Note: the PDK is modified. The flow below ran on ASAP7 with modified .lib files, in which the cells' delays, pin capacitances and power were randomly rescaled. The results are therefore not those of the original ASAP7. The other PDK files (.lef, .gds, wire RC) are unchanged.

### src/rtl/mic_volume_meter.sv
// Mic volume meter: windowed peak |mic_in - MIDPOINT| quantised to 0..16 with attack/decay smoothing.
// Outputs update one cycle after the window-completing strobe; accepts a strobe every cycle, no back-pressure.
module mic_volume_meter #(
    parameter int unsigned WINDOW_SAMPLES = 4000,
    parameter int unsigned MIDPOINT       = 2048,
    parameter int unsigned DECAY_STEP     = 1
) (
    input  logic        clk,
    input  logic        rst,
    input  logic        sample_valid,
    input  logic [11:0] mic_in,
    output logic [4:0]  volume,
    output logic [4:0]  level_raw,
    output logic        volume_valid
);

    localparam int unsigned CNT_W = (WINDOW_SAMPLES > 1) ? $clog2(WINDOW_SAMPLES) : 1;
    localparam logic [CNT_W-1:0] CNT_LAST = CNT_W'(WINDOW_SAMPLES - 1);
    localparam logic [12:0]      MID      = 13'(MIDPOINT);
    // A step above the full scale behaves exactly like a step of 16.
    localparam logic [4:0]       STEP     = 5'((DECAY_STEP > 16) ? 16 : DECAY_STEP);
    localparam logic [10:0]      AMP_MAX  = 11'h7ff;

    logic [CNT_W-1:0] cnt_q, cnt_d;
    logic [10:0]      peak_q, peak_d;
    logic [4:0]       volume_q, volume_d;
    logic [4:0]       level_q, level_d;
    logic             vld_q, vld_d;

    logic [12:0] mic_ext;
    logic [12:0] diff;
    logic [10:0] amp;
    logic [10:0] peak_max;
    logic [4:0]  lvl;
    logic [4:0]  vol_dec;
    logic [4:0]  vol_next;

    always_comb begin
        mic_ext = {1'b0, mic_in};
        if (mic_ext >= MID) begin
            diff = mic_ext - MID;
        end else begin
            diff = MID - mic_ext;
        end
        amp      = (diff > 13'(AMP_MAX)) ? AMP_MAX : diff[10:0];
        peak_max = (amp > peak_q) ? amp : peak_q;
        lvl      = (peak_max == AMP_MAX) ? 5'd16 : {1'b0, peak_max[10:7]};

        // Decay floors at zero and never drops below the new window's level.
        vol_dec = (volume_q > STEP) ? (volume_q - STEP) : 5'd0;
        if (lvl >= volume_q) begin
            vol_next = lvl;
        end else if (lvl > vol_dec) begin
            vol_next = lvl;
        end else begin
            vol_next = vol_dec;
        end
    end

    always_comb begin
        cnt_d    = cnt_q;
        peak_d   = peak_q;
        volume_d = volume_q;
        level_d  = level_q;
        vld_d    = 1'b0;
        if (sample_valid) begin
            if (cnt_q == CNT_LAST) begin
                cnt_d    = '0;
                peak_d   = '0;
                level_d  = lvl;
                volume_d = vol_next;
                vld_d    = 1'b1;
            end else begin
                cnt_d  = cnt_q + 1'b1;
                peak_d = peak_max;
            end
        end
    end

    always_ff @(posedge clk) begin
        if (rst) begin
            cnt_q    <= '0;
            peak_q   <= '0;
            volume_q <= '0;
            level_q  <= '0;
            vld_q    <= 1'b0;
        end else begin
            cnt_q    <= cnt_d;
            peak_q   <= peak_d;
            volume_q <= volume_d;
            level_q  <= level_d;
            vld_q    <= vld_d;
        end
    end

    assign volume       = volume_q;
    assign level_raw    = level_q;
    assign volume_valid = vld_q;

endmodule

### config.mk
export PLATFORM = asap7
export DESIGN_NAME = mic_volume_meter
export DESIGN_NICKNAME = d
export VERILOG_FILES = /design/src/rtl/mic_volume_meter.sv
export SDC_FILE = /design/constraint.sdc
export NUM_CORES = 1
export LEC_CHECK = 0
export BC_NLDM_LIB_FILES = /design/modified/asap7sc7p5t_AO_RVT_FF_nldm_211120.lib /design/modified/asap7sc7p5t_INVBUF_RVT_FF_nldm_220122.lib /design/modified/asap7sc7p5t_OA_RVT_FF_nldm_211120.lib /design/modified/asap7sc7p5t_SIMPLE_RVT_FF_nldm_211120.lib /design/modified/asap7sc7p5t_SEQ_RVT_FF_nldm_220123.lib
export BUFFER_PORTS_ARGS = -buffer_cell BUFx2_ASAP7_75t_R
export CORE_MARGIN = 0.5
export CORE_UTILIZATION = 64
export CORNER = BC
export CTS_CLUSTER_SIZE = 16
export DETAILED_ROUTE_END_ITERATION = 8
export GPL_TIMING_DRIVEN = 0
export MAX_ROUTING_LAYER = M5
export PLACE_DENSITY = 0.86
export SLEW_MARGIN = 20
export SYNTH_ARGS = -nofsm -noshare
export SYNTH_HDL_FRONTEND = slang
export SYNTH_SLANG_ARGS = --single-unit
export TNS_END_PERCENT = 100
### constraint.sdc
# times in ps, capacitances in fF
create_clock -name clk -period 1240 [get_ports clk]
set_clock_uncertainty 10 [all_clocks]
set_input_delay 372 -clock clk [delete_from_list [all_inputs] [get_ports clk]]
set_output_delay 372 -clock clk [all_outputs]
set_load 5 [all_outputs]
### asap7_excerpts/config.mk
# Excerpt of asap7/config.mk
# A value set with ?= is a default, which the design's own settings replace.
export DONT_USE_CELLS          = *x1p*_ASAP7* *xp*_ASAP7*
export DONT_USE_CELLS          += SDF* ICG*
export IO_PLACER_H             ?= M4
export IO_PLACER_V             ?= M5
export PLACE_DENSITY ?= 0.60
export MIN_ROUTING_LAYER       ?= M2
export MIN_CLK_ROUTING_LAYER   ?= M4
export MAX_ROUTING_LAYER       ?= M7
### asap7_excerpts/tech.lef
# Excerpt of asap7/lef/asap7_tech_1x_201209.lef
LAYER M1
  TYPE ROUTING ;
  DIRECTION VERTICAL ;
  PITCH 0.036 ;
  WIDTH 0.018 ;
END M1
LAYER M2
  TYPE ROUTING ;
  DIRECTION HORIZONTAL ;
  WIDTH 0.018 ;
  PITCH 0.045 0.036 ;
END M2
LAYER M3
  TYPE ROUTING ;
  DIRECTION VERTICAL ;
  PITCH 0.036 ;
  WIDTH 0.018 ;
END M3
LAYER M4
  TYPE ROUTING ;
  DIRECTION HORIZONTAL ;
  PITCH 0.048 ;
  WIDTH 0.024 ;
END M4
LAYER M5
  TYPE ROUTING ;
  DIRECTION VERTICAL ;
  PITCH 0.048 ;
  WIDTH 0.024 ;
END M5
LAYER M6
  TYPE ROUTING ;
  DIRECTION HORIZONTAL ;
  PITCH 0.064 ;
  WIDTH 0.032 ;
END M6
LAYER M7
  TYPE ROUTING ;
  DIRECTION VERTICAL ;
  PITCH 0.064 ;
  WIDTH 0.032 ;
  TYPE ROUTING ;
  DIRECTION VERTICAL ;
END M7
# Excerpt of asap7/lef/asap7sc7p5t_28_R_1x_220121a.lef
SITE asap7sc7p5t
  CLASS CORE ;
  SIZE 0.054 BY 0.270 ;
END asap7sc7p5t
### asap7_excerpts/setRC.tcl
# Excerpt of asap7/setRC.tcl
# kohm/um and fF/um, for estimates until the routed wires are extracted.
set_layer_rc -layer M2 -resistance 4.62311E-02 -capacitance 1.84542E-01
set_layer_rc -layer M3 -resistance 3.63251E-02 -capacitance 1.53955E-01
set_layer_rc -layer M4 -resistance 2.03083E-02 -capacitance 1.89434E-01
set_layer_rc -layer M5 -resistance 1.93005E-02 -capacitance 1.71593E-01
set_layer_rc -layer M6 -resistance 1.18619E-02 -capacitance 1.76146E-01
set_layer_rc -layer M7 -resistance 1.25311E-02 -capacitance 1.47030E-01
set_wire_rc -signal -resistance 3.23151E-02 -capacitance 1.73323E-01
set_wire_rc -clock -resistance 5.13971E-02 -capacitance 1.44549E-01
### asap7_excerpts/modified/cells.lib
/* modified .lib (not the original values) */
/* An excerpt, not the whole library; the values are the modified ones that the flow read. Cells:
   for some kinds of gate, the type with the most instances after synthesis of the first run. It
   also covers part of the worst setup path after layout of the first run. Delay tables are given
   for some arcs of that path, cut to the rows and columns near its slews and loads. Where several
   tables fit an arc's edges, the slowest sets its delay; tables that set no delay on this path are
   left out. Further tables are examples, with their first few index points only. All files have the
   units and conditions of the first. Other cells, attributes and tables are omitted. */
/* /design/modified/asap7sc7p5t_AO_RVT_FF_nldm_211120.lib (modified) */
library (asap7sc7p5t_AO_RVT_FF_nldm_211120) {
  delay_model : table_lookup;
  capacitive_load_unit (1,ff);
  leakage_power_unit : "1pW";
  time_unit : "1ps";
  voltage_unit : "1V";
  input_threshold_pct_fall : 50;
  input_threshold_pct_rise : 50;
  nom_voltage : 0.77;
  output_threshold_pct_fall : 50;
  output_threshold_pct_rise : 50;
  slew_lower_threshold_pct_fall : 10;
  slew_lower_threshold_pct_rise : 10;
  slew_upper_threshold_pct_fall : 90;
  slew_upper_threshold_pct_rise : 90;
  lu_table_template (delay_template_7x7_x1) {
    variable_1 : input_net_transition;
    variable_2 : total_output_net_capacitance;
  }
  cell (AO211x2_ASAP7_75t_R) {
    area : 0.23328;
    pin (Y) {
      direction : output;
      function : "(A1 * A2) + (B) + (C)";
      timing () {
        related_pin : "A1";
        timing_sense : positive_unate;
        timing_type : combinational;
        cell_rise (delay_template_7x7_x1) {
          index_1 ("5, 10, 20, 40, 80");
          index_2 ("1.44, 2.88, 5.76");
          values ( \
            "29.5499, 33.4271, 39.9699", \
            "31.3946, 35.291, 41.8282", \
            "35.6536, 39.5066, 46.043", \
            "43.0083, 46.9076, 53.4967", \
            "53.7049, 57.6289, 64.231" \
          );
        }
      }
    }
    pin (A1) {
      direction : input;
      capacitance : 1.00903;
    }
    pin (A2) {
      direction : input;
      capacitance : 0.956151;
    }
    pin (B) {
      direction : input;
      capacitance : 0.912822;
    }
    pin (C) {
      direction : input;
      capacitance : 0.953506;
    }
  }
  cell (AO21x1_ASAP7_75t_R) {
    area : 0.08748;
    leakage_power () {
      value : 95.9577;
    }
    pin (Y) {
      direction : output;
      function : "(A1 * A2) + (B)";
    }
    pin (A1) {
      direction : input;
      capacitance : 0.626208;
    }
    pin (A2) {
      direction : input;
      capacitance : 0.640515;
    }
    pin (B) {
      direction : input;
      capacitance : 0.640808;
    }
  }
}
/* /design/modified/asap7sc7p5t_INVBUF_RVT_FF_nldm_220122.lib (modified) */
library (asap7sc7p5t_INVBUF_RVT_FF_nldm_211120) {
  lu_table_template (delay_template_7x7_x1) {
    variable_1 : input_net_transition;
    variable_2 : total_output_net_capacitance;
  }
  cell (BUFx2_ASAP7_75t_R) {
    area : 0.0729;
    leakage_power () {
      value : 120.03;
    }
    pin (Y) {
      direction : output;
      function : "A";
    }
    pin (A) {
      direction : input;
      capacitance : 0.496256;
    }
  }
  cell (BUFx6f_ASAP7_75t_R) {
    area : 0.1458;
    pin (Y) {
      direction : output;
      function : "A";
      timing () {
        related_pin : "A";
        timing_sense : positive_unate;
        timing_type : combinational;
        cell_rise (delay_template_7x7_x1) {
          index_1 ("10, 20");
          index_2 ("5.76, 11.52");
          values ( \
            "17.7677, 21.3495", \
            "20.9101, 24.5074" \
          );
        }
      }
    }
    pin (A) {
      direction : input;
      capacitance : 1.14652;
    }
  }
  cell (INVx1_ASAP7_75t_R) {
    area : 0.04374;
    leakage_power () {
      value : 53.8167;
    }
    pin (Y) {
      direction : output;
      function : "!A";
      timing () {
        related_pin : "A";
        timing_sense : negative_unate;
        timing_type : combinational;
        cell_rise (delay_template_7x7_x1) {
          index_1 ("5, 10");
          index_2 ("0.72, 1.44, 2.88");
          values ( \
            "6.38359, 8.81087, 13.5639", \
            "8.20021, 10.8778, 15.6094" \
          );
        }
      }
    }
    pin (A) {
      direction : input;
      capacitance : 0.594833;
    }
  }
}
/* /design/modified/asap7sc7p5t_OA_RVT_FF_nldm_211120.lib (modified) */
library (asap7sc7p5t_OA_RVT_FF_nldm_211120) {
  lu_table_template (delay_template_7x7_x1) {
    variable_1 : input_net_transition;
    variable_2 : total_output_net_capacitance;
  }
  power_lut_template (power_template_7x7_x1) {
    variable_1 : input_transition_time;
    variable_2 : total_output_net_capacitance;
  }
  cell (OA211x2_ASAP7_75t_R) {
    area : 0.11664;
    pin (Y) {
      direction : output;
      function : "(A1 * B * C) + (A2 * B * C)";
      timing () {
        related_pin : "B";
        timing_sense : positive_unate;
        timing_type : combinational;
        when : "(A1 * A2 * C)";
        cell_fall (delay_template_7x7_x1) {
          index_1 ("5, 10, 20, 40");
          index_2 ("1.44, 2.88, 5.76");
          values ( \
            "46.7947, 52.0631, 60.4319", \
            "49.6927, 54.9551, 63.3431", \
            "55.4164, 60.6863, 69.0776", \
            "68.1534, 73.3642, 81.7454" \
          );
        }
      }
    }
    pin (A1) {
      direction : input;
      capacitance : 0.487049;
    }
    pin (A2) {
      direction : input;
      capacitance : 0.513377;
    }
    pin (B) {
      direction : input;
      capacitance : 0.393315;
    }
    pin (C) {
      direction : input;
      capacitance : 0.402535;
    }
  }
  cell (OA21x2_ASAP7_75t_R) {
    area : 0.10206;
    leakage_power () {
      value : 143.256;
    }
    pin (Y) {
      direction : output;
      function : "(A1 * B) + (A2 * B)";
      internal_power () {
        related_pin : "B";
        when : "(!A1 * A2)";
        rise_power (power_template_7x7_x1) {
          index_1 ("5, 10");
          index_2 ("1.44, 2.88");
          values ( \
            "0.141504, 0.148052", \
            "0.137659, 0.143773" \
          );
        }
      }
    }
    pin (A1) {
      direction : input;
      capacitance : 0.556521;
    }
    pin (A2) {
      direction : input;
      capacitance : 0.583641;
    }
    pin (B) {
      direction : input;
      capacitance : 0.572689;
    }
  }
  cell (OA31x2_ASAP7_75t_R) {
    area : 0.2187;
    pin (Y) {
      direction : output;
      function : "(A1 * B1) + (A2 * B1) + (A3 * B1)";
      timing () {
        related_pin : "A3";
        timing_sense : positive_unate;
        timing_type : combinational;
        cell_rise (delay_template_7x7_x1) {
          index_1 ("40, 80");
          index_2 ("1.44, 2.88");
          values ( \
            "49.0945, 54.1018", \
            "60.0494, 65.2481" \
          );
        }
      }
    }
    pin (A1) {
      direction : input;
      capacitance : 0.879173;
    }
    pin (A2) {
      direction : input;
      capacitance : 0.883049;
    }
    pin (A3) {
      direction : input;
      capacitance : 1.04282;
    }
    pin (B1) {
      direction : input;
      capacitance : 0.500548;
    }
  }
  cell (OAI21x1_ASAP7_75t_R) {
    area : 0.11664;
    pin (Y) {
      direction : output;
      function : "(!A1 * !A2) + (!B)";
      timing () {
        related_pin : "A1";
        timing_sense : negative_unate;
        timing_type : combinational;
        cell_rise (delay_template_7x7_x1) {
          index_1 ("20, 40, 80");
          index_2 ("1.44, 2.88, 5.76");
          values ( \
            "25.5733, 32.8622, 46.361", \
            "33.1089, 42.4641, 58.2507", \
            "43.6012, 55.8271, 76.106" \
          );
        }
      }
    }
    pin (A1) {
      direction : input;
      capacitance : 1.11529;
    }
    pin (A2) {
      direction : input;
      capacitance : 0.971028;
    }
    pin (B) {
      direction : input;
      capacitance : 1.241;
    }
  }
}
/* /design/modified/asap7sc7p5t_SIMPLE_RVT_FF_nldm_211120.lib (modified) */
library (asap7sc7p5t_SIMPLE_RVT_FF_nldm_250407) {
  lu_table_template (delay_template_7x7) {
    variable_1 : input_net_transition;
    variable_2 : total_output_net_capacitance;
  }
  power_lut_template (power_template_7x7) {
    variable_1 : input_transition_time;
    variable_2 : total_output_net_capacitance;
  }
  cell (AND3x1_ASAP7_75t_R) {
    area : 0.08748;
    cell_leakage_power : 121.227;
    leakage_power () {
      value : 121.227;
    }
    pin (Y) {
      direction : output;
      function : "(A * B * C)";
      timing () {
        related_pin : "A";
        timing_sense : positive_unate;
        timing_type : combinational;
        cell_rise (delay_template_7x7) {
          index_1 ("5, 10");
          index_2 ("0.72, 1.44, 2.88");
          values ( \
            "25.9757, 30.1974, 37.4063", \
            "28.0466, 32.2448, 39.4425" \
          );
        }
      }
      internal_power () {
        related_pin : "C";
        rise_power (power_template_7x7) {
          index_1 ("5, 10, 20");
          index_2 ("0.72, 1.44");
          values ( \
            "0.315049, 0.323604", \
            "0.305759, 0.314222", \
            "0.29714, 0.302676" \
          );
        }
      }
    }
    pin (A) {
      direction : input;
      capacitance : 0.529191;
    }
    pin (B) {
      direction : input;
      capacitance : 0.496082;
    }
    pin (C) {
      direction : input;
      capacitance : 0.522788;
    }
  }
  cell (NAND2x1_ASAP7_75t_R) {
    area : 0.08748;
    cell_leakage_power : 97.1203;
    leakage_power () {
      value : 97.1203;
    }
    pin (Y) {
      direction : output;
      function : "(!A) + (!B)";
      timing () {
        related_pin : "A";
        timing_sense : negative_unate;
        timing_type : combinational;
        cell_rise (delay_template_7x7) {
          index_1 ("5, 10");
          index_2 ("0.72, 1.44, 2.88");
          values ( \
            "9.30593, 11.7086, 16.3792", \
            "11.2728, 13.6898, 18.3922" \
          );
        }
      }
    }
    pin (A) {
      direction : input;
      capacitance : 1.06819;
    }
    pin (B) {
      direction : input;
      capacitance : 1.06974;
    }
  }
  cell (NOR2x1_ASAP7_75t_R) {
    area : 0.08748;
    cell_leakage_power : 72.4792;
    leakage_power () {
      value : 72.4792;
    }
    pin (Y) {
      direction : output;
      function : "(!A * !B)";
      timing () {
        related_pin : "A";
        timing_sense : negative_unate;
        timing_type : combinational;
        cell_rise (delay_template_7x7) {
          index_1 ("5, 10, 20");
          index_2 ("0.72, 1.44");
          values ( \
            "11.8068, 15.094", \
            "13.9276, 17.3197", \
            "16.6598, 20.7042" \
          );
        }
      }
    }
    pin (A) {
      direction : input;
      capacitance : 1.15481;
    }
    pin (B) {
      direction : input;
      capacitance : 1.17044;
    }
  }
  cell (OR3x1_ASAP7_75t_R) {
    area : 0.08748;
    cell_leakage_power : 141.245;
    leakage_power () {
      value : 141.245;
    }
    pin (Y) {
      direction : output;
      function : "(A) + (B) + (C)";
    }
    pin (A) {
      direction : input;
      capacitance : 0.483734;
    }
    pin (B) {
      direction : input;
      capacitance : 0.453758;
    }
    pin (C) {
      direction : input;
      capacitance : 0.478238;
    }
  }
  cell (OR4x1_ASAP7_75t_R) {
    area : 0.10206;
    pin (Y) {
      direction : output;
      function : "(A) + (B) + (C) + (D)";
      timing () {
        related_pin : "D";
        timing_sense : positive_unate;
        timing_type : combinational;
        cell_fall (delay_template_7x7) {
          index_1 ("10, 20, 40");
          index_2 ("0.72, 1.44");
          values ( \
            "43.6122, 48.3857", \
            "46.1125, 50.8991", \
            "50.0576, 54.9458" \
          );
        }
      }
    }
    pin (A) {
      direction : input;
      capacitance : 0.486128;
    }
    pin (B) {
      direction : input;
      capacitance : 0.454097;
    }
    pin (C) {
      direction : input;
      capacitance : 0.453127;
    }
    pin (D) {
      direction : input;
      capacitance : 0.466528;
    }
  }
  cell (XNOR2x2_ASAP7_75t_R) {
    area : 0.16038;
    cell_leakage_power : 236.178;
    leakage_power () {
      value : 236.178;
    }
    pin (Y) {
      direction : output;
      function : "(A * B) + (!A * !B)";
      timing () {
        related_pin : "A";
        timing_sense : non_unate;
        timing_type : combinational;
        cell_rise (delay_template_7x7) {
          index_1 ("5, 10");
          index_2 ("1.44, 2.88");
          values ( \
            "23.2235, 25.763", \
            "24.5176, 27.0631" \
          );
        }
      }
    }
    pin (A) {
      direction : input;
      capacitance : 0.995661;
    }
    pin (B) {
      direction : input;
      capacitance : 0.933193;
    }
  }
}
/* /design/modified/asap7sc7p5t_SEQ_RVT_FF_nldm_220123.lib (modified) */
library (asap7sc7p5t_SEQ_RVT_FF_nldm_220123) {
  lu_table_template (delay_template_7x7) {
    variable_1 : input_net_transition;
    variable_2 : total_output_net_capacitance;
  }
  power_lut_template (passive_power_template_7x1) {
    variable_1 : input_transition_time;
  }
  cell (DFFHQNx1_ASAP7_75t_R) {
    area : 0.2916;
    leakage_power () {
      value : 271.256;
    }
    pin (QN) {
      direction : output;
      function : "IQN";
      timing () {
        related_pin : "CLK";
        timing_sense : non_unate;
        timing_type : rising_edge;
        cell_rise (delay_template_7x7) {
          index_1 ("5, 10");
          index_2 ("0.72, 1.44, 2.88");
          values ( \
            "46.5818, 51.179, 58.6954", \
            "48.7524, 53.2946, 60.8196" \
          );
        }
      }
    }
    pin (CLK) {
      direction : input;
      capacitance : 0.52723;
      internal_power () {
        when : "(!D * !QN)";
        fall_power (passive_power_template_7x1) {
          index_1 ("5, 10");
          values ( \
            "0.459861, 0.456149" \
          );
        }
      }
    }
    pin (D) {
      direction : input;
      capacitance : 0.627563;
    }
    ff (IQN,IQNN) {
      clocked_on : "CLK";
      next_state : "!D";
    }
  }
}
Results with the modified .lib:
# Yosys cells after proc, flatten, opt, wreduce, memory -nomap -nowiden
# Index checks and enable logic that the tools add are counted.
# op_classes
magnitude_cmp	6
n_reduce_logical	2
bitwise_logic	1
n_mux	10
addsub	4
n_eq_ne	2
# op_table
op	n
two-way mux 11 bit	3
two-way mux 5 bit	4
greater-than comparator 13 x 11 -> 1 bit, second input constant	1
two-way mux 13 bit	1
subtractor 12 x 12 -> 13 bit, first input constant	1
subtractor 12 x 12 -> 13 bit, second input constant	1
adder 12 x 1 -> 12 bit, second input constant	1
equality test 12 bit, second input constant	1
>= comparator 12 bit, second input constant	1
two-way mux 12 bit	1
equality test 11 bit, second input constant	1
greater-than comparator 11 bit	1
>= comparator 5 bit	1
greater-than comparator 5 x 1 -> 1 bit, second input constant	1
greater-than comparator 5 bit	1
subtractor 5 x 1 -> 5 bit, second input constant	1
AND reduction 2 bit	1
OR reduction 2 bit	1
two-way mux 1 bit	1
inverter 1 bit	1
# word_totals
input_bits	15
regBits	34
output_inout_bits	11
wordCells	30

# Longest topological paths before layout
# Gate-level depths: netlist of the first run.
# depth
word_depth	11
mapped_depth	16

# Worst setup path after synthesis of the first run
# OpenSTA, ideal clock, no wires.
# synth_timing
path_type	input-to-reg
startpoint	input port mic_in[0]
endpoint	register volume_q[0] (netlist: volume[0])
cell_stages	15
slack_ps	287.4
n_path_buf	3
setup_ps	20.6
t_arrival_ps	922.0
cell_sequence	BUFx3 -> OR4x1 -> BUFx6f -> OR4x1 -> OA211x2 -> OA211x2 -> AO21x2 -> AOI211x1 -> OA31x2 -> OA21x2 -> BUFx6f -> AO211x2 -> OAI21x1 -> OAI21x1 -> AO211x2
# synth_between
elab_chain_len	11
elab_cells_between_ends	14
# synth_lines
item	line_no	text
start: declaration	11	input logic [11:0] mic_in,
subtractor 12 x 12 -> 13 bit, or another cell as far along	43	diff = MID - mic_ext;
two-way mux 13 bit (*)	40	if (mic_ext >= MID) begin
greater-than comparator 13 x 11 -> 1 bit	45	amp = (diff > 13'(AMP_MAX)) ? AMP_MAX : diff[10:0];
two-way mux 11 bit (*)	45	
greater-than comparator 11 bit	46	peak_max = (amp > peak_q) ? amp : peak_q;
two-way mux 11 bit (*)	46	
equality test 11 bit	47	lvl = (peak_max == AMP_MAX) ? 5'd16 : {1'b0, peak_max[10:7]};
two-way mux 5 bit (*)	47	
greater-than comparator 5 bit	53	end else if (lvl > vol_dec) begin
two-way mux 5 bit	53	
two-way mux 5 bit (*)	51	if (lvl >= volume_q) begin
end signal: assignment	90	volume_q <= volume_d;
end: declaration	26	logic [4:0] volume_q, volume_d;
# Mark *: on every way between the ends. The rest lies on a longest branch, timed or not.
# A chain may end at the register's enable or synchronous reset.

# Final worst setup path of the first run
# layout_timing
startpoint	input port mic_in[6]
endpoint	register volume_q[0] (netlist: volume[0])
# The elaborated chain is that of the path after synthesis.

# Use of the excerpt's cells after synthesis of the first run
# synth_cell_usage
lib_cell	n	total_area_um2
INVx1	37	1.618
DFFHQNx1	34	9.914
AND3x1	21	1.837
AO21x1	21	1.837
OA21x2	19	1.939
OAI21x1	17	1.983
OA211x2	14	1.633
NAND2x1	14	1.225
OR3x1	14	1.225
BUFx2	12	0.875
OR4x1	9	0.919
NOR2x1	9	0.787
XNOR2x2	6	0.962
BUFx6f	6	0.875
AO211x2	4	0.933
OA31x2	3	0.656
other types (24)	99	12.218
total	339	41.436

# Cell delays on the worst setup path of the routed design of the first run
# Loads are pin plus wire capacitance. Wire resistance can move a delay away from a plain table lookup.
# layout_path_start
path_type	input-to-reg
port_arrival_ps	372.0
# layout_path_arcs
lib_cell	pins	edge_in_out	input_wire_delay_ps	input_transition_ps	fanout	load_fF	cell_delay_ps
BUFx2	A->Y	fall->fall	0.0	0.1	7	4.77	20.1
OR4x1	D->Y	fall->fall	0.2	19.5	1	1.18	49.0
BUFx6f	A->Y	fall->fall	0.1	20.4	7	7.45	22.9
OR4x1	C->Y	fall->fall	1.3	13.5	2	1.06	46.2
OA211x2	B->Y	fall->fall	0.1	19.3	2	1.38	54.8
OA211x2	B->Y	fall->fall	0.1	19.9	1	0.68	52.6
AO21x2	B->Y	fall->fall	0.0	17.2	4	4.37	36.2
AOI211x1	C->Y	fall->rise	0.6	24.0	5	4.10	38.5
OA31x2	A3->Y	rise->rise	0.3	70.0	1	0.66	54.5
OA21x2	A2->Y	rise->rise	0.1	15.1	1	1.25	32.3
BUFx6f	A->Y	rise->rise	0.1	16.6	7	6.32	19.8
AO211x2	A1->Y	rise->rise	1.2	13.1	1	1.34	32.4
OAI21x1	B->Y	rise->fall	0.1	13.4	5	3.49	26.5
OAI21x1	A1->Y	fall->rise	0.3	43.5	4	4.49	52.6
AO211x2	A1->Y	rise->rise	0.2	70.8	1	1.07	50.2
# layout_path_end
t_arrival_ps	965.2
t_required_ps	1264.2
slack_ps	299.0

Results with the modified .lib:
==> results of run 1 <==
per-stage QoR:
step                instance area, um2  worst slack, ps  total power [mW]  hold slack, ps
global placement                 44.66            253.3           0.06048           50.93
global route                     45.31            284.0           0.08370           56.57
floorplan                        41.44            287.5           0.05681           56.00
CTS                              45.31            303.6           0.08079           54.02
finish                           45.31            299.0           0.08104           54.29
detailed placement               44.66            249.5           0.06085           51.70
critical path: cells and delay by family:
kind,cells,cell delay (ps)
AO/OA/AOI/OAI,10,431
buffers and inverters,3,63
AND/OR/NAND/NOR,2,95
metal layers:
metal / track usage [%] / share of wire [%]
M5: 2.667 / 2.6
M4: 1.985 / 9.1
M3: 21.92 / 48
M2: 29.27 / 40
M6: - / 0
M7: - / 0
placed cells by master (no fill, tap or decap), types with 2 or more instances in the layout:
| cell | n |
|---|---|
| XOR2x2 | 6 |
| OR2x2 | 6 |
| OA21x2 | 19 |
| INVx2 | 2 |
| OR5x1 | 2 |
| BUFx6f | 6 |
| OR4x2 | 2 |
| OAI21x1 | 17 |
| AND4x1 | 5 |
| INVx1 | 37 |
| AO211x2 | 4 |
| AO32x1 | 6 |
| OR4x1 | 9 |
| OA31x2 | 3 |
| AOI21x1 | 9 |
| AO22x1 | 3 |
| AOI22x1 | 4 |
| AO221x1 | 2 |
| AO21x2 | 2 |
| OAI22x1 | 7 |
| AND3x1 | 21 |
| AND2x2 | 19 |
| NAND2x1 | 14 |
| OR3x1 | 14 |
| XNOR2x2 | 6 |
| DFFHQNx1 | 34 |
| NOR3x1 | 6 |
| AO21x1 | 21 |
| NOR2x1 | 9 |
| BUFx3 | 3 |
| AOI211x1 | 8 |
| OA211x2 | 14 |
| BUFx2 | 38 |
power groups by stage:
stage	Clock, mW	Combinational, mW	Sequential (mW)
floorplan	0	0.0269	0.0299
global placement	0	0.0303	0.0302
detailed placement	0	0.0307	0.0302
CTS	0.0209	0.0307	0.0292
global route	0.0221	0.0323	0.0293
finish	0.0209	0.0310	0.0292
cell families (layout without fill, tap and decap cells):
group	after synthesis	after routing	share of synthesized area, %
AO/OA/AOI/OAI	122	122	36.77
XOR/XNOR	12	12	4.645
buffers and inverters	61	90	9.324
flip-flops	34	34	23.93
AND/OR/NAND/NOR	110	110	25.33
how the worst max path moves through the flow:
stage / start / end / slack, ps / cells after the start
global route: mic_in[11] / volume[0] / 284 / 15
floorplan: mic_in[0] / volume[0] / 287 / 15
CTS: mic_in[11] / volume[0] / 304 / 15
detailed placement: mic_in[6] / volume[0] / 249 / 15
finish: mic_in[6] / volume[0] / 299 / 15
global placement: mic_in[11] / volume[0] / 253 / 15
state kept, by name, summed over array words and instances (netlist names):
| name | cells |
|---|---|
| level_raw | 5 |
| volume_valid | 1 |
| peak_q | 11 |
| volume | 5 |
| cnt_q | 12 |
layout make-up:
| cell class | instances | area (um2) | area share, % |
|---|---|---|---|
| Clock buffer | 6 | 0.4666 | 1.030 |
| Multi-Input combinational cell | 244 | 27.66 | 61.04 |
| Inverter | 39 | 1.735 | 3.829 |
| Timing Repair Buffer | 21 | 1.531 | 3.378 |
| Clock inverter | 2 | 0.1895 | 0.4183 |
| Tap cell | 58 | 1.691 | 3.732 |
| Sequential cell | 34 | 9.914 | 21.88 |
| Buffer | 22 | 2.129 | 4.698 |
==> out/results.txt, run 1 <==
The detailed router put a total of 287 um of wire on M2. The share of total power in the clock network was 25.8%. Internal power comes to 0.04574 mW. The predominant post-synthesis flop cell is DFFHQNx1. For the net load switching power, the log shows 0.03526 mW. The routed length per instance works out to 1.683 um.

At the worst endpoint, the arrival time is 965 ps. The run gives 1.206 mm as the global-route wire length before repair. The clock edge transition at the registers on the reported setup and hold paths was 32 ps.

The top fanout value on the critical path is 7. At the pin with the least slew margin, the transition time is 75.64 ps. The number of endpoints with negative hold slack in the final report was 0. In this run the mean area of a mapped cell was 0.1222 um2. The data required time at the worst endpoint is 1264 ps, and the number of filler cells placed in the layout is 351. Walking the worst path, the cells encountered are BUFx2 > OR4x1 > BUFx6f > OR4x1 > OA211x2 > OA211x2 > AO21x2 > AOI211x1 > OA31x2 > OA21x2 > BUFx6f > AO211x2 > OAI21x1 > OAI21x1 > AO211x2. The tools report the routability congestion estimate as 0.6056. The count of nets left with antenna violations once routing finished came out at 0. Combinational logic burns 38.2% of the power. The run gives 3244 as the total via count after detailed routing. The die covers 81.83 um2. Once the clock tree was built, the resizer swapped 0 gates to a different size.

For this design, the slowest cell found on the critical path is OA211x2. Sequential cells burn 36.0% of the power. Ranked by instance count, the synthesized netlist is headed by INVx1, DFFHQNx1, AND3x1, AO21x1. For the number of slew-limit violations in the final report, the log shows 0. Root cell of the clock tree: BUFx2. The clock latency reported for the late side of the worst-skew pair was 48 ps; the top-level port count was 26.

Cells fill 72.41% of the core in the end. Excluding fillers, the count of instances in the completed layout stands at 426. The die is 9.046 um tall. The tools report the reg-to-reg setup timing slack as 661 ps. Setup repair after global routing left no endpoint under its margin. The part of the Yosys area used for sequential elements is 23.93%. The sink of the worst hold path is level_raw[1]. The maximum vdd drop is 0.5523 mV, and the number of setup violations in the final report is 0. Number of placed instances, taps included: 418.

The run finished with clean final reports. Detailed placement finished with a half-perimeter wire length of 577.5 um. The run gives 354 as the post-synthesis net count. Ranked by total cell area, the synthesized netlist is headed by DFFHQNx1, OAI21x1, OA21x2. Summing every instance area after synthesis gives 41.44 um2. Worst hold-check path type: register to register. The quantity of I/O buffers inserted on ports was 21; the number of sinks handled by clock tree synthesis was 34. In this run the most critical hold path is launched from level_raw[1]. For the final-layout setup total negative slack, the log shows 0 ps. The area share of the leading cell type in the synthesized netlist was 23.93%; the time the final worst path needs with I/O delays and setup was 941.0 ps.

The endpoint identified for the worst register-to-register timing path is volume[0]. The largest net degree at the start of global routing is 12, and the total routed wirelength is 717 um. The largest area contributor in the synthesized netlist is DFFHQNx1. The synthesis warning total is 1, and the iteration count of the initial detailed-routing pass is 4. The number of library cell types mapped by synthesis came out at 40. For this design, the CTS-stage hold fixing added 0 buffers. The count of max-cap constraint violations is 0. The worst hold path was traced through 2 stages. The die is 9.046 um wide. Register bit count reported by yosys: 34. The number of global-route vias before repair was 2823. The worst path uses 75.89% of the clock period. The worst setup path is launched from an input pin.

Derived from the worst setup path, the maximum achievable clock frequency is 1063 MHz. The ratio of total power to cell area is 1788 nW/um2. In this run the core area contains 29 standard-cell rows. The worst setup path is captured at a register.

In this run switching power makes up 43.50% of total power. The start of the worst register-to-register path was peak_q[1]. The number of cells on the worst reg-to-reg path was 13.

The logs give 14.95% for the total global-route track usage and 339 for the cell count after synthesis. The core region is 62.58 um2. The area growth from synthesis to final layout is 9.360%, and the maximum root-to-sink buffer count is 2. For this run the aggregate overflow at the end of global routing stands at 0. Summed over all nets, wire length on M3 after detailed routing comes to 344 um. Post-CTS timing repair inserted 0 buffers for setup.

In this run the number of H-tree levels came out at 2. The tools report the net count reported at finish as 382. The run gives 0 as the antenna diode count. Headroom to the max-slew limit came out at 76.36%. After detailed routing, the M4 layer carries 65 um of wire.

For the initial DRC count, the log shows 85. The tools report the number of clock buffers inserted by TritonCTS as 5. The final routed DRC violation total was 0.

TritonCTS built the clock tree. In the final layout, the share of cells above drive strength 1 is 37.50%. In the post-synthesis netlist, the cell with the most instances is INVx1.

For this configuration, the core starts out at a cell density of 66.22%. The maximum cell stage delay along the critical path is 55 ps, and the number of vias per cell after detailed routing is 7.615. The tools report the cell leakage power as 43.86 nW.

In the synthesized netlist the async set-or-reset flop fraction comes to 0%. The type of the setup path with the least slack is input pin to register.
(Power assumes the default switching activity.)
==> run 2: changes to the inputs <==
- CORE_UTILIZATION: 64 -> 55
- PLACE_DENSITY: 0.86 -> 0.79
- clock period: 1240 -> 770 ps (I/O delays scaled with it)
Results with the modified .lib:
==> out/results.txt, run 2 (synthesis results as in run 1) <==
Top-level port count: 26. The largest single stage delay on the critical path is 58 ps. For the data required time at the worst endpoint, the log shows 795 ps.

The tools report the end of the worst register-to-register path as volume[0]. For this block, the initial DRC count from the detailed router was 72. Of the available clock period, the critical path in the final layout requires 99.71%. The logs give 3214 for the total via count after detailed routing and 34 for the number of sinks handled by clock tree synthesis.

The number of cells on the worst reg-to-reg path is 13. The number of flip-flops under the largest register name is 12. The critical path goes through BUFx12f > OR4x1 > BUFx6f > OR4x1 > OA211x2 > OA211x2 > AO21x2 > AOI211x1 > BUFx3 > OA31x2 > OA21x2 > BUFx6f > AOI221x1 > OAI21x1 > OA211x2 > AO211x2. The count of cells in the finished layout, fillers not included, comes to 451. The tools report the number of slew-limit violations in the final report as 0. The library cells used most frequently in the layout, excluding fill and tap cells, are INVx1, DFFHQNx1, BUFx2.

After global routing the overflow that remains totals 0. Summed over all cells, the static leakage comes to 49.14 nW. After layout, the minimum clock period comes to 767.7 ps.

Leaving out fill and tap cells, the most frequent cell in the layout is INVx1. In the routed layout, each cell is associated on average with a via count of 7.126. Critical path's most frequent cell: OA211x2. For the pin with the worst max-slew slack, the measured transition is 70.43 ps.

The run gives 0.1501 mW as the sum of internal, switching and leakage power. The largest registers in the layout are cnt_q x12, peak_q x11. The finished cells cover 48.81 um2.

The ratio of total power to cell area is 3076 nW/um2, and the count of hold-fix buffers inserted at cts is 0. Dividing the detail-routed wire length by the instance count gives 1.687 um. Measured against its own limit, the worst slew margin works out to 77.99%. For this run, the post-layout net count is 403. Setup slack on the worst reg-to-reg path comes out at 228 ps. The post-route netlist has 41.65% of its cells at a drive strength greater than 1. In this run the worst hold path is classified as register to register. VDD sags by at most 1.017 mV. The number of endpoints with negative hold slack in the final report is 0. From synthesis to final layout, the design area changed by 17.81%. The floorplan die width works out to 9.679 um. The floorplan step defined a die boundary enclosing 93.68 um2. For this run, the top clock speed supported by timing is 1303 MHz. Buffers inserted during clock tree synthesis total 5.

The repair_antennas step left the layout with diodes totalling 0. STA classifies the critical path startpoint as an input pin. The worst register-to-register path begins at peak_q[1]. Type of the setup path with the least slack: input pin to register. Global routing used 13.20% of the available tracks.

For this configuration, the core starts out at a cell density of 57.66%. TritonCTS built the clock tree. Setup repair after global routing could not meet its margin everywhere.

STA classifies the critical path endpoint as a register. Clock-pin slew was measured on the worst setup and hold paths at 33 ps. The H-tree was split into 2 levels. The run gives -68.76 ps as the setup slack after placement. In this run, placement finished with an instance count of 422.

Routability-driven placement finished with a final weighted congestion of 0.6080. Top fanout value on the critical path: 6. Top register by number of flip-flops: cnt_q.

The number of global-route vias before repair came out at 2859. The first global-routing pass estimated 1.231 mm of wire. The slowest stage of the critical path is the OA211x2 cell.

The layout has 384 filler cells. After detailed routing, the total wire length is 761 um. Following the worst setup path forward leads to its endpoint at volume[0]. The count of max-cap constraint violations came out at 0. In the routed design, unresolved DRC markers number 0. The region available for standard cell placement spans 71.86 um2. Entering global routing, the biggest net connects 13 pins.

The run finished with clean final reports. Counting along the longest clock path gives a buffer depth of 2. The worst setup slack after layout is 2.270 ps.

The iteration count of the initial detailed-routing pass is 4, and the total number of placement rows is 31. The count of antenna-violating nets left after detailed routing is 0. The source of the critical timing path is mic_in[3]. Summed over all failing endpoints, the final setup total negative slack is 0 ps. The placed instances occupy a cell area of 44.95 um2.

The HPWL after detailed placement is 584.8 um. The chip height works out to 9.679 um. Clock tree synthesis selected as its root buffer the cell BUFx2. Setup violations remaining at the end of the flow were counted as 0. The data arrival at the endpoint of the critical path came out at 793 ps.

Quantity of I/O buffers inserted on ports: 21. Clock latency on the worst-skew pair, taken at its later pin, is 48 ps.
==> run 2: stage by stage <==
step / hold slack [ps] / utilization [%]
2_1_floorplan: 56.00 / -
3_3_place_gp: 50.93 / 62.55
3_5_place_dp: 51.70 / 62.55
4_1_cts: 54.11 / 64.76
5_1_grt: 56.72 / 67.92
6_report: 53.91 / 67.92
==> run 2: area by class of cell <==
type | count | area (um2) | area share (%)
Buffer | 22 | 2.449 | 5.018
Clock buffer | 7 | 1.006 | 2.061
Clock inverter | 1 | 0.1166 | 0.2389
Inverter | 39 | 1.735 | 3.554
Multi-Input combinational cell | 244 | 27.96 | 57.29
Sequential cell | 34 | 9.914 | 20.31
Tap cell | 62 | 1.808 | 3.704
Timing Repair Buffer | 42 | 3.820 | 7.826
==> run 2: what timing repair did <==
action,4_1_cts,5_1_grt
setup buffers,3,17
endpoints found under the setup margin,4,4
pin swaps,9,17
gates cloned,0,1
gates resized for setup,3,13
==> run 2: worst min path at each step <==
stage / cells after the start / to / from
2_1_floorplan: 2 / cnt_q[7] / cnt_q[7]
3_3_place_gp: 2 / level_raw[1] / level_raw[1]
3_5_place_dp: 2 / level_raw[1] / level_raw[1]
4_1_cts: 2 / level_raw[3] / level_raw[3]
5_1_grt: 2 / level_raw[1] / level_raw[1]
6_report: 2 / level_raw[3] / level_raw[3]
==> run 2: power breakdown <==
group | total (mW) | leakage [nW] | internal, mW | switching (mW)
sequential | 0.0470 | 10.0 | 0.0440 | 0.00291
clock | 0.0478 | 1.36 | 0.0215 | 0.0263
combinational | 0.0554 | 37.7 | 0.0248 | 0.0305
total | 0.150 | 49.1 | 0.0903 | 0.0598
==> run 2: critical path, delay by kind of cell <==
kind                   cells  cell delay [ps]
buffers and inverters      4               81
AO/OA/AOI/OAI             10              381
AND/OR/NAND/NOR            2               96
==> run 2: routing by layer <==
layer	up-vias	GRT usage, %	routed length, um	part of all wire (%)
M2	1703	25.46	304	40
M5	0	1.969	17	2.2
M3	166	20.05	376	49
M6	0	-	0	0
M7	-	-	0	0
M1	1322	-	-	-
M4	23	1.670	63	8.3
==> run 3: changes to the inputs <==
- CORE_MARGIN: 0.5 -> unset
Results with the modified .lib:
==> out/results.txt, run 3 (synthesis results as in run 1) <==
The flow ran to the end, and the final reports show no timing, DRC or antenna violations. In this run the tightest slew margin relative to its limit is 78.71%. In the layout the commonest cells are INVx1, DFFHQNx1, BUFx2.

The critical path's most frequent cell is BUFx3. In the routed design, unresolved DRC markers number 0. The number of clock buffers inserted by TritonCTS came out at 5. Before antenna repair, the detailed router went through 4 iterations. The endpoint of the worst setup timing path was volume[0]. The tools report the total number of placement rows as 31.

The most critical setup path has its startpoint at mic_in[3]. The routed design could run at a clock period as short as 761.8 ps. The number of slew-limit violations in the final report was 0. Counting the fill cells in the layout gives 392. The logs give 0 for the number of endpoints with negative hold slack in the final report and 1.515% for the M4 usage in global routing. Clock edge transition at the registers on the reported setup and hold paths: 33 ps. The transition at the pin with the smallest max-transition slack was 68.12 ps. The start of the worst register-to-register path was peak_q[1]. The worst path meets setup with 8.150 ps of slack.

VDD sags by at most 0.9041 mV. Across all layers, the routed design uses 3298 vias. For the M3 track demand over resource, the log shows 17.69%.

Floorplan die width: 10.68 um. The largest registers in the layout are cnt_q x12, peak_q x11. The number of cells on the worst reg-to-reg path is 13, and the instance area at placement is 44.95 um2. Power spread over the standard cell area amounts to 2963 nW/um2. At the worst endpoint, the required time is 795 ps. The tools report the number of sinks handled by clock tree synthesis as 34. The cell area after layout was 47.36 um2. The count of nets left with antenna violations once routing finished came out at 0. Data on the critical path arrives at its endpoint at 787 ps.

The initial utilization of the core area, before any placement, comes to 57.30%. The longest clock path from root to sink contains 2 buffers. Top register by number of flip-flops: cnt_q.

Setup repair after global routing left no endpoint under its margin. The library cell used most frequently in the layout, excluding fill and tap cells, is INVx1. For the count of hold-fix buffers inserted at cts, the log shows 0.

The tool flagged a number of max-cap violations equal to 0. For the net count reported at finish, the log shows 393. Port buffering added 21 buffers. The number of setup violations in the final report came out at 0.

The path class of the tightest hold or removal check is register to register. Including well taps, the total number of placed cells is 422. The total routed wirelength was 794 um.

The number of flip-flops under the largest register name was 12. The number of global-route vias before repair is 3030, and the total buffers and inverters traversed by the critical path is 5. Clock tree synthesis selected as its root buffer the cell BUFx2. The logs give 441 for the count of placed standard cells in the final layout, fillers left out and 46.91 nW for the cell leakage power. Global routing consumed, on the M2 layer, 20.82% of the routing resources.

After global routing, the most crowded layer is M2. Cells fill 65.48% of the core in the end. STA classifies the critical path startpoint as an input pin.

Initial DRC count: 71. Static timing analysis puts the maximum clock frequency at 1313 MHz. The capturing element type of the critical path was a register. The region available for standard cell placement spans 72.32 um2. In the global route stage, overall resource usage came out at 11.33%. The path length in cells of the critical path came out at 17. After detailed routing, the number of vias per cell comes to 7.478.

The type of the setup path with the least slack is input pin to register. Summed over all layers, the global routing overflow is 0. TritonCTS built the clock tree. In the final layout, the share of cells above drive strength 1 is 40.11%. The run gives 223 ps as the reg-to-reg setup timing slack. The final HPWL from detailed placement came out at 618.9 um.

The area growth from synthesis to layout is 14.29%. The H-tree generated during clock tree synthesis spans 2 levels. The worst register-to-register path ends at volume[0]. During I/O placement, the number of pins put on the boundary was 26.

At the end of routability-driven placement, the weighted congestion stood at 0.6084. After routing, the total negative slack on setup checks comes to 0 ps. Traced cell by cell, the critical path runs through BUFx3 > OR4x1 > BUFx6f > BUFx6f > OA211x2 > AO21x1 > OAI22x1 > AO32x1 > AOI211x1 > BUFx3 > BUFx3 > OR4x2 > OA21x2 > AO21x1 > AOI22x1 > OA211x2 > AO211x2. Family with the most delay on the worst path: compound AO/OA/AOI/OAI gates.

The tightest hold path in the finished design has a slack of 54.32 ps. The chip height is 10.68 um, and the ratio of final minimum period to clock period is 98.94%. Global-route wire length before repair: 1.309 mm.

Clock latency on the worst-skew pair, taken at its later pin, is 48 ps. The routed length per instance was 1.800 um. Entering global routing, the biggest net connects 13 pins. The maximum cell stage delay along the critical path came out at 55 ps.

The top fanout value on the critical path came out at 10. The die area was 114.0 um2. The setup slack after placement is -69.26 ps. 0 antenna diodes ended up in the layout. The largest individual stage delay along the critical path comes from the cell OR4x2. The tools report the sum of internal, switching and leakage power as 0.1403 mW.
-- run 3: cell count changes in the layout (fill, tap and decap cells not counted) --
cell / change
BUFx4f: +2
INVx5: +2
BUFx3: -9
BUFx6f: -1
BUFx12f: -2
INVx6: -1
BUFx16f: -1
-- run 3: worst min-delay path, cell delays in order (launching register included) --
cell and delay, ps:
DFFHQNx1 53, INVx1 9, AO32x1 21
-- run 3: final cells by class --
type / count / area [um2] / share of cell area [%]
Tap cell: 62 / 1.808 / 3.818
Buffer: 22 / 2.304 / 4.865
Inverter: 39 / 1.735 / 3.664
Timing Repair Buffer: 32 / 2.741 / 5.788
Clock inverter: 2 / 0.2041 / 0.4310
Clock buffer: 6 / 0.6853 / 1.447
Multi-Input combinational cell: 244 / 27.96 / 59.05
Sequential cell: 34 / 9.914 / 20.94
-- run 3: where the power goes --
group	internal, mW	total [mW]	switching, mW
clock	0.0147	0.0408	0.0261
combinational	0.0223	0.0525	0.0301
sequential	0.0440	0.0470	0.00298
total	0.0810	0.140	0.0592
-- run 3: metal layers --
layer / part of all wire, % / wire length [um] / up-vias
M6: 0 / 0 / 0
M3: 50 / 398 / 149
M4: 6.8 / 54 / 24
M2: 40 / 315 / 1823
M7: 0 / 0 / -
M5: 3.1 / 25 / 0
M1: - / - / 1302
-- run 3: timing repair --
item                       4_1_cts  5_1_grt
pin swaps                       14       13
setup endpoints to repair        4        4
setup buffers                    8        3
resized for setup                9        4
-- run 3: how the worst min path moves through the flow --
stage	startpoint	slack (ps)	cells after the start	to
after floorplan	cnt_q[7]	56	2	cnt_q[7]
after global placement	level_raw[1]	51	2	level_raw[1]
after detailed placement	level_raw[2]	52	2	level_raw[2]
after CTS	level_raw[2]	54	2	level_raw[2]
after global routing	level_raw[3]	57	2	level_raw[3]
final	level_raw[2]	54	2	level_raw[2]
